$ cat src/rtl/player_controller.sv
// Per-player movement/action engine: held buttons become grid moves with auto-repeat,
// each target is checked against the grid through a one-cycle query, and chop holds are timed.
module player_controller #(
  parameter int GRID_W        = 16,
  parameter int GRID_H        = 12,
  parameter int START_X       = 1,
  parameter int START_Y       = 1,
  parameter int REPEAT_CYCLES = 12500000,
  parameter int CHOP_CYCLES   = 50000000
) (
  input  logic       clock_in,
  input  logic       reset_in,
  input  logic       left_in,
  input  logic       right_in,
  input  logic       up_in,
  input  logic       down_in,
  input  logic       chop_in,
  input  logic       carry_in,
  output logic       query_valid,
  output logic [3:0] query_x,
  output logic [3:0] query_y,
  input  logic       blocked_in,
  output logic [3:0] player_x,
  output logic [3:0] player_y,
  output logic [1:0] player_dir,
  output logic [1:0] player_state,
  output logic       chop_done,
  output logic       bump
);

  localparam int RW = (REPEAT_CYCLES > 2) ? $clog2(REPEAT_CYCLES) : 1;
  localparam int CW = (CHOP_CYCLES > 2) ? $clog2(CHOP_CYCLES) : 1;
  localparam logic [RW-1:0] REP_LAST  = RW'(REPEAT_CYCLES - 1);
  localparam logic [CW-1:0] CHOP_LAST = CW'(CHOP_CYCLES - 1);

  typedef enum logic {READY = 1'b0, CHECK = 1'b1} fsm_t;
  fsm_t fsm, fsm_next;

  logic [3:0]        dir_lvl, dir_prev, dir_req;
  logic [RW-1:0]     rep_cnt [4];
  logic [CW-1:0]     chop_cnt;
  logic              chop_active, move, oob;
  logic [1:0]        req_dir, state_next;
  logic signed [4:0] tgt_x, tgt_y;

  // Bit order doubles as direction code and request priority: up, down, left, right.
  assign dir_lvl     = {right_in, left_in, down_in, up_in};
  assign chop_active = chop_in && !carry_in && (fsm == READY);

  always_comb begin
    for (int i = 0; i < 4; i++) begin
      dir_req[i] = dir_lvl[i] && (!dir_prev[i] || (rep_cnt[i] == REP_LAST));
    end
  end

  always_comb begin
    req_dir = 2'd3;
    if (dir_req[0])      req_dir = 2'd0;
    else if (dir_req[1]) req_dir = 2'd1;
    else if (dir_req[2]) req_dir = 2'd2;
    move = (|dir_req) && (fsm == READY) && !chop_active;
  end

  always_comb begin
    tgt_x = $signed({1'b0, player_x});
    tgt_y = $signed({1'b0, player_y});
    case (req_dir)
      2'd0:    tgt_y = tgt_y - 5'sd1;
      2'd1:    tgt_y = tgt_y + 5'sd1;
      2'd2:    tgt_x = tgt_x - 5'sd1;
      default: tgt_x = tgt_x + 5'sd1;
    endcase
    oob = tgt_x[4] || tgt_y[4] || (int'(tgt_x) >= GRID_W) || (int'(tgt_y) >= GRID_H);
  end

  always_comb begin
    fsm_next = fsm;
    case (fsm)
      READY:   if (move && !oob) fsm_next = CHECK;
      CHECK:   fsm_next = READY;
      default: fsm_next = READY;
    endcase
  end

  // Registered state: reports "moving" from the cycle the query issues through the position update.
  always_comb begin
    state_next = 2'd0;
    if (fsm_next == CHECK || fsm == CHECK) state_next = 2'd1;
    else if (chop_active)                  state_next = 2'd2;
    else if (carry_in)                     state_next = 2'd3;
  end

  always_ff @(posedge clock_in or posedge reset_in) begin
    if (reset_in) begin
      fsm <= READY;
    end else begin
      fsm <= fsm_next;
    end
  end

  always_ff @(posedge clock_in or posedge reset_in) begin
    if (reset_in) begin
      dir_prev     <= '0;
      for (int i = 0; i < 4; i++) rep_cnt[i] <= '0;
      chop_cnt     <= '0;
      chop_done    <= 1'b0;
      query_valid  <= 1'b0;
      query_x      <= 4'(START_X);
      query_y      <= 4'(START_Y);
      bump         <= 1'b0;
      player_x     <= 4'(START_X);
      player_y     <= 4'(START_Y);
      player_dir   <= 2'd1;
      player_state <= 2'd0;
    end else begin
      dir_prev     <= dir_lvl;
      chop_done    <= 1'b0;
      query_valid  <= 1'b0;
      bump         <= 1'b0;
      player_state <= state_next;

      for (int i = 0; i < 4; i++) begin
        if (!dir_lvl[i] || dir_req[i]) rep_cnt[i] <= '0;
        else                           rep_cnt[i] <= rep_cnt[i] + RW'(1);
      end

      if (!chop_in || carry_in) begin
        chop_cnt <= '0;
      end else if (chop_active) begin
        if (chop_cnt == CHOP_LAST) begin
          chop_cnt  <= '0;
          chop_done <= 1'b1;
        end else begin
          chop_cnt <= chop_cnt + CW'(1);
        end
      end

      if (move) begin
        player_dir <= req_dir;
        if (oob) begin
          bump <= 1'b1;
        end else begin
          query_x     <= tgt_x[3:0];
          query_y     <= tgt_y[3:0];
          query_valid <= 1'b1;
        end
      end

      if (fsm == CHECK) begin
        if (blocked_in) begin
          bump <= 1'b1;
        end else begin
          player_x <= query_x;
          player_y <= query_y;
        end
      end
    end
  end

endmodule

$ cat config.mk
export PLATFORM = ihp-sg13g2
export DESIGN_NAME = player_controller
export DESIGN_NICKNAME = d
export VERILOG_FILES = /design/src/rtl/player_controller.sv
export SDC_FILE = /design/constraint.sdc
export NUM_CORES = 1
export LEC_CHECK = 0
export BUFFER_PORTS_ARGS = -buffer_cell sg13g2_buf_2
export CAP_MARGIN = 25
export CORE_AREA = 22 22 259 215
export DETAILED_ROUTE_END_ITERATION = 12
export DIE_AREA = 0 0 281 237
export PLACE_DENSITY = 0.52
export SLEW_MARGIN = 20
export SYNTH_ARGS = -nofsm -noshare
export SYNTH_HDL_FRONTEND = slang
export SYNTH_SLANG_ARGS = --single-unit
$ cat constraint.sdc
create_clock -name clock_in -period 4 [get_ports clock_in]
set_input_delay 1 -clock clock_in [delete_from_list [all_inputs] [get_ports clock_in]]
set_output_delay 1 -clock clock_in [all_outputs]
set_load 0.05 [all_outputs]
Yosys cells after proc, flatten, opt, wreduce, memory -nomap -nowiden
Cells that the tools add are included.
{"block": "totals", "output_inout_bits": 23, "ff_bits": 150, "wordCells": 103, "inputBits": 9}
{"block": "op_classes", "n_addsub": 9, "n_reduce_logical": 40, "n_eq_ne": 7, "muxes": 26, "n_bitwise": 3, "n_lt_le_gt_ge": 2}
{"op": "24-bit by 1-bit adder with 24-bit output (second input constant)", "n": 4}
{"op": "24-bit == test (second input constant)", "n": 4}
{"op": "24-bit two-way mux", "n": 4}
{"op": "26-bit two-way mux", "n": 3}
{"op": "26-bit by 1-bit adder with 26-bit output (second input constant)", "n": 1}
{"op": "26-bit == test (second input constant)", "n": 1}
{"op": "5-bit case mux with 2 select lines", "n": 2}
{"op": "1-bit logical OR", "n": 13}
{"op": "1-bit logical NOT", "n": 12}
{"op": "1-bit two-way mux", "n": 11}
{"op": "4-bit by 1-bit adder with 5-bit output (second input constant)", "n": 2}
{"op": "2-bit two-way mux", "n": 5}
{"op": "4-bit by 1-bit subtractor with 5-bit output (second input constant)", "n": 2}
{"op": "1-bit logical AND", "n": 9}
{"op": "5-bit by 6-bit greater-or-equal comparator with 1-bit output (second input constant)", "n": 1}
{"op": "5-bit greater-or-equal comparator (second input constant)", "n": 1}
{"op": "2-bit AND reduction", "n": 2}
{"op": "4-bit OR reduction", "n": 1}
{"op": "1-bit NOT", "n": 3}
{"op": "2-bit by 1-bit == test with 1-bit output (second input constant)", "n": 1}
{"op": "2-bit == test (second input constant)", "n": 1}
{"op": "2-bit logical NOT", "n": 1}
{"op": "1-bit case mux with 2 select lines", "n": 1}
{"op": "2-bit nonzero test", "n": 1}
{"op": "2-bit OR reduction", "n": 1}

Logic depth before layout (Yosys ltp)
Gate-level depths: netlist (run 1).
{"block": "logic_depth", "depth_word": 18, "ltp_mapped": 12}

Worst setup path before layout (run 1)
OpenSTA, ideal clock, no wires.
{"block": "synth_path", "path_kind": "input -> register", "startpoint": "input up_in", "endpoint": "register query_x[1]", "arrival_time_ns": 2.053, "setup_time_ns": 0.124, "path_buffers": 1, "cell_stages": 8, "slack_ns": 1.824, "required_ns": 3.876, "path_cell_list": "and3_1 nand4_1 a21oi_1 o21ai_1 a221oi_1 nor2b_2 buf_8 mux2_1"}
{"block": "synth_via", "elab_chain_len": 10, "word_cells_on_any_way": 18}
{"item": "from (decl)", "line": "15", "rtl": "input logic up_in,"}
{"item": "1-bit logical AND *", "line": "52", "rtl": "dir_req[i] = dir_lvl[i] && (!dir_prev[i] || (rep_cnt[i] == REP_LAST));"}
{"item": "2-bit two-way mux", "line": "58", "rtl": "if (dir_req[0]) req_dir = 2'd0;"}
{"item": "2-bit by 1-bit == test with 1-bit output or 2-bit logical NOT (tied branches)", "line": "67", "rtl": "case (req_dir)"}
{"item": "2-bit OR reduction (no source line)"}
{"item": "5-bit case mux with 2 select lines", "line": "67"}
{"item": "5-bit by 6-bit greater-or-equal comparator with 1-bit output or 1-bit logical OR (tied branches)", "line": "73", "rtl": "oob = tgt_x[4] || tgt_y[4] || (int'(tgt_x) >= GRID_W) || (int'(tgt_y) >= GRID_H);"}
{"item": "1-bit logical OR (2 in a row)", "line": "73"}
{"item": "1-bit NOT (no source line)"}
{"item": "2-bit AND reduction (no source line)"}
{"item": "to (signal assigned)", "line": "108", "rtl": "query_x <= 4'(START_X);"}
{"item": "to (signal assigned)", "line": "143", "rtl": "query_x <= tgt_x[3:0];"}
{"item": "to (decl)", "line": "20", "rtl": "output logic [3:0] query_x,"}
Every way passes the cells marked *; elsewhere a longest branch is shown, timed or not.
A chain may end at the register's enable or synchronous reset.

Final worst setup path (run 1)
Same ends and word-level chain as after synthesis.

==> results_dict.tcl, run 1 <==
set metrics [dict create \
    grt_overflow 0 \
    required_ps 4250 \
    synthToLayoutAreaGrowth_pct 13.8 \
    setup_tns_ps 0 \
    synth_compound_area_share_pct 3.49 \
    clockBufferDepth 3 \
    ys_seq_area_share_pct 55.0 \
    hold_viol_final 0 \
    syn_area_per_cell_um2 18.1 \
    track_usage_pct 4.24 \
    yosys.area_share.simple_pct 23.1 \
    reg2reg_depth 9 \
    vias 5011 \
    startpoint_type "input port" \
    cts_made_buffers 49 \
    dp_hpwl_um 15100 \
    ctsResizeCount 0 \
    gp_congestion 0.473 \
    nWellTaps 0 \
    wl_metal4_um 79 \
    worst_pin_slew_ps 400 \
    ios 32 \
    rsz0062_at_grt "no" \
    finalCriticalPeriod_ps 2220 \
    die_y_um 237 \
    netlist_instances 734 \
    antenna_found_initial 0 \
    leakagePower_nw 1920 \
    finalSetupViolCount 0 \
    max_freq_ghz 0.450 \
    cts_setup_buffers 0 \
    wl_metal2_um 10600 \
    grt_pass1_vias 5376 \
    outcome "finished, violations left" \
    hold_path_class "reg -> reg" \
    avgViaCountPerCell 6.02 \
    violations "max-fanout violations" \
    crit_fanout 6 \
    ys_ff_latch 149 \
    endpoint_kind "flop" \
    grt_start_max_net_pins 17 \
    n_antenna_cell 0 \
    core_um2 44700 \
    syn_area_um2 13300 \
    die_width_um 281 \
    final_layout_size_suffix_gt1_share_pct 11.1 \
    relSlewSlack_pct 84.1 \
    die_area_um2 66600 \
    place_ws_ps 1400 \
    ys_types 36 \
    slew_viol_final 0 \
    synth_comb_area_leader "simple AND/OR/NAND/NOR gates" \
    skew_ps 8.67 \
    insertion_delay_ps 370 \
    synthMuxAreaShare_pct 2.46 \
    grt_pass1_wl_um 33500 \
    clk_pin_slew_worst_paths_ps 20 \
    clockRootBuffer "buf_8" \
    worst_slack_ps 1780 \
    port_buffers 31 \
    synthXorXnorAreaFrac_pct 12.3 \
    ctsHoldBuffers 0 \
    first_pass_iters 4 \
    maxCapViolCount 0 \
    final_cells 832 \
    fanout_violations 1 \
    final_nets 832 \
    holdPathStages 2 \
    period_share_pct 55.5 \
    power.density_nw_per_um2 295 \
    drc_errors 0 \
    cts_tree "built" \
    metal3WireLength_um 9910 \
    wl_um 20500 \
    initial_core_util_pct 29.7 \
    htree_num_levels 5 \
    path_class "in -> reg" \
    clock-sinks 149 \
    row_count 50 \
    postRouteAntennaNets 0 \
    hold_slack_ps 281 \
    ir_drop_mv 3.90 \
    fin_util_pct 33.8 \
    synth_warnings 1 \
    crit_arrival_ps 2470 \
    syn_nets 743 \
    wl_per_cell_um 24.7 \
    drt_iter0_markers 159 \
    post-place-cells 772 \
]
## synth_stat cells, drive strengths merged
| cell | count | area, um^2 |
|---|---|---|
| dfrbpq | 149 | 7300 |
| nand2b | 6 | 54.4 |
| a221oi | 1 | 14.5 |
| a21oi | 15 | 136 |
| o21ai | 28 | 254 |
| nand4 | 24 | 261 |
| nor2b | 10 | 94.3 |
| nor2 | 136 | 991 |
| or2 | 4 | 38.1 |
| inv | 28 | 152 |
| nor3 | 14 | 149 |
| xor2 | 62 | 900 |
| or4 | 1 | 14.5 |
| nand3b | 4 | 50.8 |
| and4 | 24 | 350 |
| or3 | 3 | 38.1 |
| xnor2 | 50 | 726 |
| nand3 | 29 | 263 |
| mux2 | 18 | 327 |
| nor4 | 9 | 142 |
| buf | 37 | 336 |
| a21o | 2 | 25.4 |
| and3 | 7 | 88.9 |
| and2 | 11 | 99.8 |
| a22oi | 3 | 32.5 |
| nand2 | 59 | 432 |
## stage by stage
step / total power, W / cell area (um^2)
3_5_place_dp: 0.00278 / 13500
6_report: 0.00445 / 15100
4_1_cts: 0.00449 / 15100
5_1_grt: 0.00461 / 15100
3_3_place_gp: 0.00278 / 13500
2_1_floorplan: 0.00261 / 13300
## state kept, by name (all words and copies together), names as in the netlist
register and cells:
bump 1, player_state 2, player_y 4, player_dir 2, player_x 4, dir_prev 4, chop_cnt 26, fsm 1
query_x 4, rep_cnt 96, query_y 4, chop_done 1
## path summary, 6_finish.rpt
check / startpoint / end / slack, ps
setup / recovery: up_in / query_x[1]$_DFFE_PP0P_ / 1780
hold / removal: chop_cnt[25]$_DFFE_PP0P_ / chop_cnt[25]$_DFFE_PP0P_ / 280
setup reg to reg: rep_cnt[58]$_DFF_PP0_ / query_x[1]$_DFFE_PP0P_ / 1940
hold reg to reg: chop_cnt[25]$_DFFE_PP0P_ / chop_cnt[25]$_DFFE_PP0P_ / 280
max in group asynchronous: reset_in / rep_cnt[21]$_DFF_PP0_ / 2250
min in group asynchronous: reset_in / player_y[2]$_DFFE_PP0P_ / 990
## power by group
part | total, W | internal [W] | switching (W)
sequential | 0.00224 | 0.00216 | 0.0000757
combinational | 0.000507 | 0.000174 | 0.000333
clock | 0.00170 | 0.00119 | 0.000509
total | 0.00445 | 0.00353 | 0.000917
## critical path: stages
cell and delay, ps:
buf_2 70, and3_1 120, nand4_1 220, a21oi_1 210
o21ai_1 90, a221oi_1 140, nor2b_2 230, buf_1 200
mux2_1 190
## layout by cell type (no fill, tap or decap), types with 11 or more instances in the layout
cell type	Yosys	routed
dfrbpq_1	149	149
nor2_1	135	135
xor2_1	62	62
nand2_1	58	58
xnor2_1	50	50
buf_1	27	44
inv_1	28	39
buf_8	3	33
buf_2	6	31
nand3_1	29	29
o21ai_1	28	28
nand4_1	24	24
and4_1	23	23
mux2_1	18	18
buf_16	0	16
a21oi_1	15	15
and2_1	11	11
nor3_1	11	11
## layer usage
metal,track usage (%),up-vias,share of wire (%)
Metal5,0,-,0
Metal4,0,0,0.38
Metal3,7.50,22,48
Metal2,9.70,2244,51
Metal1,-,2745,-
## logic make-up after synthesis
group                     Yosys count
and+or+nand+nor                   341
DFF                               149
muxes                              18
xor gates and xnor gates          112
AOI/OAI and AO/OA                  49
buffers and inverters              65
## final cells by class
cell class	count	area, um^2
clock buffer	49	1500
timing repair buffer	75	601
inverter	28	152
sequential	149	7300
clock inverter	11	59.9
fill	2876	29600
multi-input combinational	520	5480
Note: power is estimated with default switching activity, not from simulation.
==> run 2: changes to the inputs <==
Settings changed: PLACE_DENSITY 0.52 to 0.54.
Clock period 4 ns to 1.8 ns, I/O delays scaled along.
==> run 2 against run 1 <==
Effect of this change: the flow finishes with violations (max-fanout violations, negative setup slack); clock power grew 130%; global-route usage is 0.11 points higher; critical path depth up 1.
==> results_dict.tcl, run 2 (synthesis gave the netlist of run 1 again) <==
set metrics [dict create \
    outcome "finished, violations left" \
    violations "max-fanout violations, negative setup slack" \
    gp_congestion 0.478 \
    top_register "rep_cnt" \
    hold_viol_final 0 \
    synthToLayoutAreaGrowth_pct 17.2 \
    track_usage_pct 4.35 \
    nWellTaps 0 \
    endpoint_kind "flop" \
    crit_chain "and4_2 -> nand4_1 -> nor4_2 -> o21ai_1 -> nand2b_1 -> a221oi_1 -> nor2b_2 -> buf_8 -> buf_8 -> mux2_1" \
    final_cells 877 \
    worst_slack_ps -52.2 \
    core_um2 44700 \
    rsz0062_at_grt "yes" \
    crit_fanout 5 \
    row_count 50 \
    final_nets 877 \
    required_ps 2060 \
    fin_area_um2 15600 \
    crit_arrival_ps 2110 \
    power.density_nw_per_um2 642 \
    wl_per_cell_um 24.5 \
    port_buffers 31 \
    path_class "reg -> reg" \
    path_buf_inv 2 \
    hold_path_class "in -> reg" \
    finalCriticalPeriod_ps 1850 \
    cts_made_buffers 49 \
    clk_pin_slew_worst_paths_ps 30 \
    ios 32 \
    clockBufferDepth 3 \
    worst-path-stages 10 \
    final_cell_mix "dfrbpq_1 (149), nor2_1 (133), buf_1 (76), xor2_1 (62), nand2_1 (57)" \
    clockRootBuffer "buf_8" \
    die_area_um2 66600 \
    htree_num_levels 5 \
    setup_tns_ps -157 \
    clock-sinks 149 \
    avgViaCountPerCell 5.93 \
    place_ws_ps -20.4 \
    grt_start_max_net_pins 17 \
    largest_reg_flops 96 \
    grt_pass1_vias 5550 \
    dp_hpwl_um 15300 \
    leakagePower_nw 1900 \
    grt_overflow 0 \
    ir_drop_mv 7.25 \
    max_freq_ghz 0.540 \
    insertion_delay_ps 380 \
    worst_pin_slew_ps 320 \
    antenna_found_initial 0 \
    slew_viol_final 0 \
    grt_pass1_wl_um 34200 \
    drc_errors 0 \
    reg.largest.list "rep_cnt (96), chop_cnt (26)" \
    final_layout_size_suffix_gt1_share_pct 13.2 \
    critPathMostFrequentCell "buf_8" \
    post-place-cells 804 \
    maxCapViolCount 0 \
    final_common_cell "dfrbpq_1" \
    hold_slack_ps 186 \
    startpoint_type "flop" \
    slowest_delay_ps 250 \
    die_y_um 237 \
    holdPathStages 1 \
    postRouteAntennaNets 0 \
    reg2reg_depth 10 \
    placed_cell_area_um2 13800 \
    initial_core_util_pct 29.7 \
    period_share_pct 103 \
    cp_slowest_cell "nor4_2" \
    cts_tree "built" \
    first_pass_iters 4 \
    vias 5202 \
    skew_ps 27.9 \
    die_width_um 281 \
    wl_um 21500 \
    cp_top_family "simple AND/OR/NAND/NOR gates" \
    finalSetupViolCount 5 \
    fanout_violations 1 \
    relSlewSlack_pct 87.2 \
    n_antenna_cell 0 \
    drt_iter0_markers 184 \
]
## run 2: path summary, 6_finish.rpt
path                                          start                  endpoint  slack [ps]
max in group asynchronous                  reset_in  chop_cnt[25]$_DFFE_PP0P_         990
min                                        right_in     dir_prev[3]$_DFF_PP0_         190
max                           rep_cnt[61]$_DFF_PP0_    query_x[3]$_DFFE_PP0P_         -50
min in group asynchronous                  reset_in   player_x[0]$_DFFE_PP1P_         400
max reg2reg                   rep_cnt[61]$_DFF_PP0_    query_x[3]$_DFFE_PP0P_         -50
min reg2reg                chop_cnt[25]$_DFFE_PP0P_  chop_cnt[25]$_DFFE_PP0P_         290
## run 2: power by group
| part | switching, W | internal, W |
|---|---|---|
| Combinational | 0.000750 | 0.000451 |
| Clock | 0.00117 | 0.00265 |
| Sequential | 0.000165 | 0.00480 |
## run 2: repair_timing
item                       in CTS  in global routing
pin swaps                       2                  6
setup endpoints to repair       3                 12
setup buffers                   0                 28
hold buffers                    0                  0
gates resized for setup         0                 17
## run 2: metrics by stage
stage	power [W]	util, %
2_1_floorplan	0.00578	-
3_3_place_gp	0.00620	30.9
3_5_place_dp	0.00619	30.9
4_1_cts	0.0100	34.4
5_1_grt	0.0103	34.8
6_report	0.00999	34.8
## run 2: worst reg2reg max path, stage by stage, from the launching register on
cell	delay, ps
dfrbpq_1	200
and4_2	220
nand4_1	180
nor4_2	250
o21ai_1	110
nand2b_1	100
a221oi_1	180
nor2b_2	190
buf_8	100
buf_8	70
mux2_1	150
## run 2: per-layer routing
metal	routed length [um]	global-route usage, %	up-vias	share of wire, %
Metal1	-	-	2838	-
Metal2	11200	10.2	2348	52
Metal3	10200	7.51	16	47
Metal4	66	0	0	0.31
Metal5	0	0	-	0
## run 2: final cells by class
type / instances / area (um^2)
repair buffers: 120 / 1010
flip-flops and latches: 149 / 7300
clock buffers: 49 / 1500
inverters: 28 / 158
multi-input cells: 520 / 5520
clock inverters: 11 / 59.9
fillers: 2832 / 29200
==> run 3: changes to the inputs <==
Settings changed: PLACE_DENSITY 0.54 to not set, PLACE_DENSITY_LB_ADDON set to 0.2.
==> run 3 against run 2 <==
Effect of this change: flip-flop and latch count did not move; global-route usage rose by 0.077 points; non-clock buffer count rose by 3; the flow finishes with violations (max-fanout violations); via count fell by 1.1%; critical endpoint is now query_x[2]$_DFFE_PP0P_; clock skew fell by 23 ps; critical path depth fell by 1.
==> results_dict.tcl, run 3 (synthesis gave the netlist of run 1 again) <==
set metrics [dict create \
    clockRootBuffer "buf_8" \
    cts_made_buffers 49 \
    dp_hpwl_um 15800 \
    final_common_cell "dfrbpq_1" \
    r2r_setup_slack_ps 50 \
    grt_overflow 0 \
    first_pass_iters 4 \
    endpoint_kind "flop" \
    outcome "finished, violations left" \
    slew_viol_final 0 \
    ios 32 \
    drt_iter0_markers 156 \
    clk_pin_slew_worst_paths_ps 30 \
    largest_reg_flops 96 \
    grt_pass1_wl_um 35000 \
    max_freq_ghz 0.570 \
    clock-sinks 149 \
    startpoint "rep_cnt[68]$_DFF_PP0_" \
    setup_tns_ps 0 \
    rsz0062_at_grt "yes" \
    drc_errors 0 \
    fanout_violations 1 \
    reg2reg_depth 9 \
    violations "max-fanout violations" \
    finalCriticalPeriod_ps 1750 \
    die_width_um 281 \
    cts_tree "built" \
    skew_ps 5.24 \
    rr_endpoint "query_x[2]$_DFFE_PP0P_" \
    leakagePower_nw 1910 \
    wl_per_cell_um 24.4 \
    synthToLayoutAreaGrowth_pct 17.0 \
    fill_cells 2845 \
    fin_util_pct 34.7 \
    crit_chain "and4_1 -> nand4_1 -> nor4_2 -> o21ai_1 -> nand2b_1 -> a221oi_1 -> nor2b_2 -> buf_8 -> mux2_1" \
    die_y_um 237 \
    worst_pin_slew_ps 311 \
    insertion_delay_ps 370 \
    gp_congestion 0.475 \
    nWellTaps 0 \
    power.density_nw_per_um2 640 \
    startpoint_type "flop" \
    wl_um 21500 \
    avgViaCountPerCell 5.85 \
    postRouteAntennaNets 0 \
    maxCapViolCount 0 \
    slowest_delay_ps 250 \
    hold_viol_final 0 \
    holdPathStages 1 \
    n_antenna_cell 0 \
    crit_fanout 7 \
    top_register "rep_cnt" \
    r2r_start "rep_cnt[68]$_DFF_PP0_" \
    antenna_found_initial 0 \
    final_layout_size_suffix_gt1_share_pct 12.3 \
    grt_pass1_vias 5724 \
    path_class "reg -> reg" \
    reg.largest.list "rep_cnt (96), chop_cnt (26)" \
    required_ps 2050 \
    critical_path.endpoint "query_x[2]$_DFFE_PP0P_" \
    track_usage_pct 4.43 \
    relSlewSlack_pct 87.6 \
    power_w 0.00994 \
    final_nets 880 \
    cp_slowest_cell "nor4_2" \
    crit_arrival_ps 2000 \
    hold_path_class "in -> reg" \
    die_area_um2 66600 \
    vias 5144 \
    row_count 50 \
    final_cell_mix "dfrbpq_1 (147), nor2_1 (134), buf_1 (81), xor2_1 (62), nand2_1 (58)" \
    htree_num_levels 5 \
    initial_core_util_pct 29.7 \
    core_um2 44700 \
    finalSetupViolCount 0 \
    ctsHoldBuffers 0 \
    grt_start_max_net_pins 17 \
    port_buffers 31 \
    clockBufferDepth 3 \
    ir_drop_mv 11.0 \
    period_share_pct 97.4 \
]
[run 3: changes by cell type in the layout (fill, tap and decap cells not counted), moves of 2 or more]
cell      before  now
buf_1         76   81
and4_1        20   23
and4_2         4    1
dfrbpq_1     149  147
dfrbpq_2       0    2
[run 3: layer usage]
layer / wire length, um / vias up / share of wire (%) / global-route usage, %
Metal1: - / 2850 / - / -
Metal2: 11000 / 2284 / 51 / 10.1
Metal3: 10400 / 10 / 49 / 7.88
Metal4: 34 / 0 / 0.16 / 0
Metal5: 0 / - / 0 / 0
[run 3: how the worst min path moves through the flow]
stage	startpoint	end
6_report	up_in	dir_prev[0]$_DFF_PP0_
5_1_grt	up_in	dir_prev[0]$_DFF_PP0_
4_1_cts	up_in	dir_prev[0]$_DFF_PP0_
3_5_place_dp	player_dir[0]$_DFFE_PP1P_	player_dir[0]$_DFFE_PP1P_
3_3_place_gp	chop_cnt[25]$_DFFE_PP0P_	chop_cnt[25]$_DFFE_PP0P_
2_1_floorplan	chop_cnt[25]$_DFFE_PP0P_	chop_cnt[25]$_DFFE_PP0P_
[run 3: cell type report]
type                       instances  area (um^2)  share of cell area [%]
inverter                          28          158                    1.02
timing repair buffer             123         1020                    6.56
sequential                       149         7300                    47.0
clock inverter                    11         59.9                   0.386
clock buffer                      49         1500                    9.69
multi-input combinational        520         5480                    35.3
[run 3: critical path: cells and delay by family, from the launching register on]
family                 cells  cell delay [ps]
AND/OR/NAND/NOR            5              890
AO/OA/AOI/OAI              2              310
flip-flops                 1              190
multiplexers               1              150
buffers and inverters      1              110
[run 3: stage by stage]
step                      hold WS (ps)  cells  instance area [um^2]  setup WS [ps]
after floorplan                    260    734                 13300            107
after global routing               159    880                 15500           -108
final                              190    880                 15500           46.8
after detailed placement           277    816                 13900          -29.5
after CTS                          166    876                 15500           14.8
after global placement             272    816                 13900           16.8
[run 3: what timing repair did]
item,CTS,global route
endpoints found under the setup margin,0,14
setup buffers,0,4
gates resized for setup,0,8
[run 3: where the power goes]
group / internal [W] / switching, W / total (W)
logic: 0.000435 / 0.000753 / 0.00119
clock network: 0.00265 / 0.00115 / 0.00380
registers: 0.00480 / 0.000152 / 0.00495
total: 0.00789 / 0.00205 / 0.00994
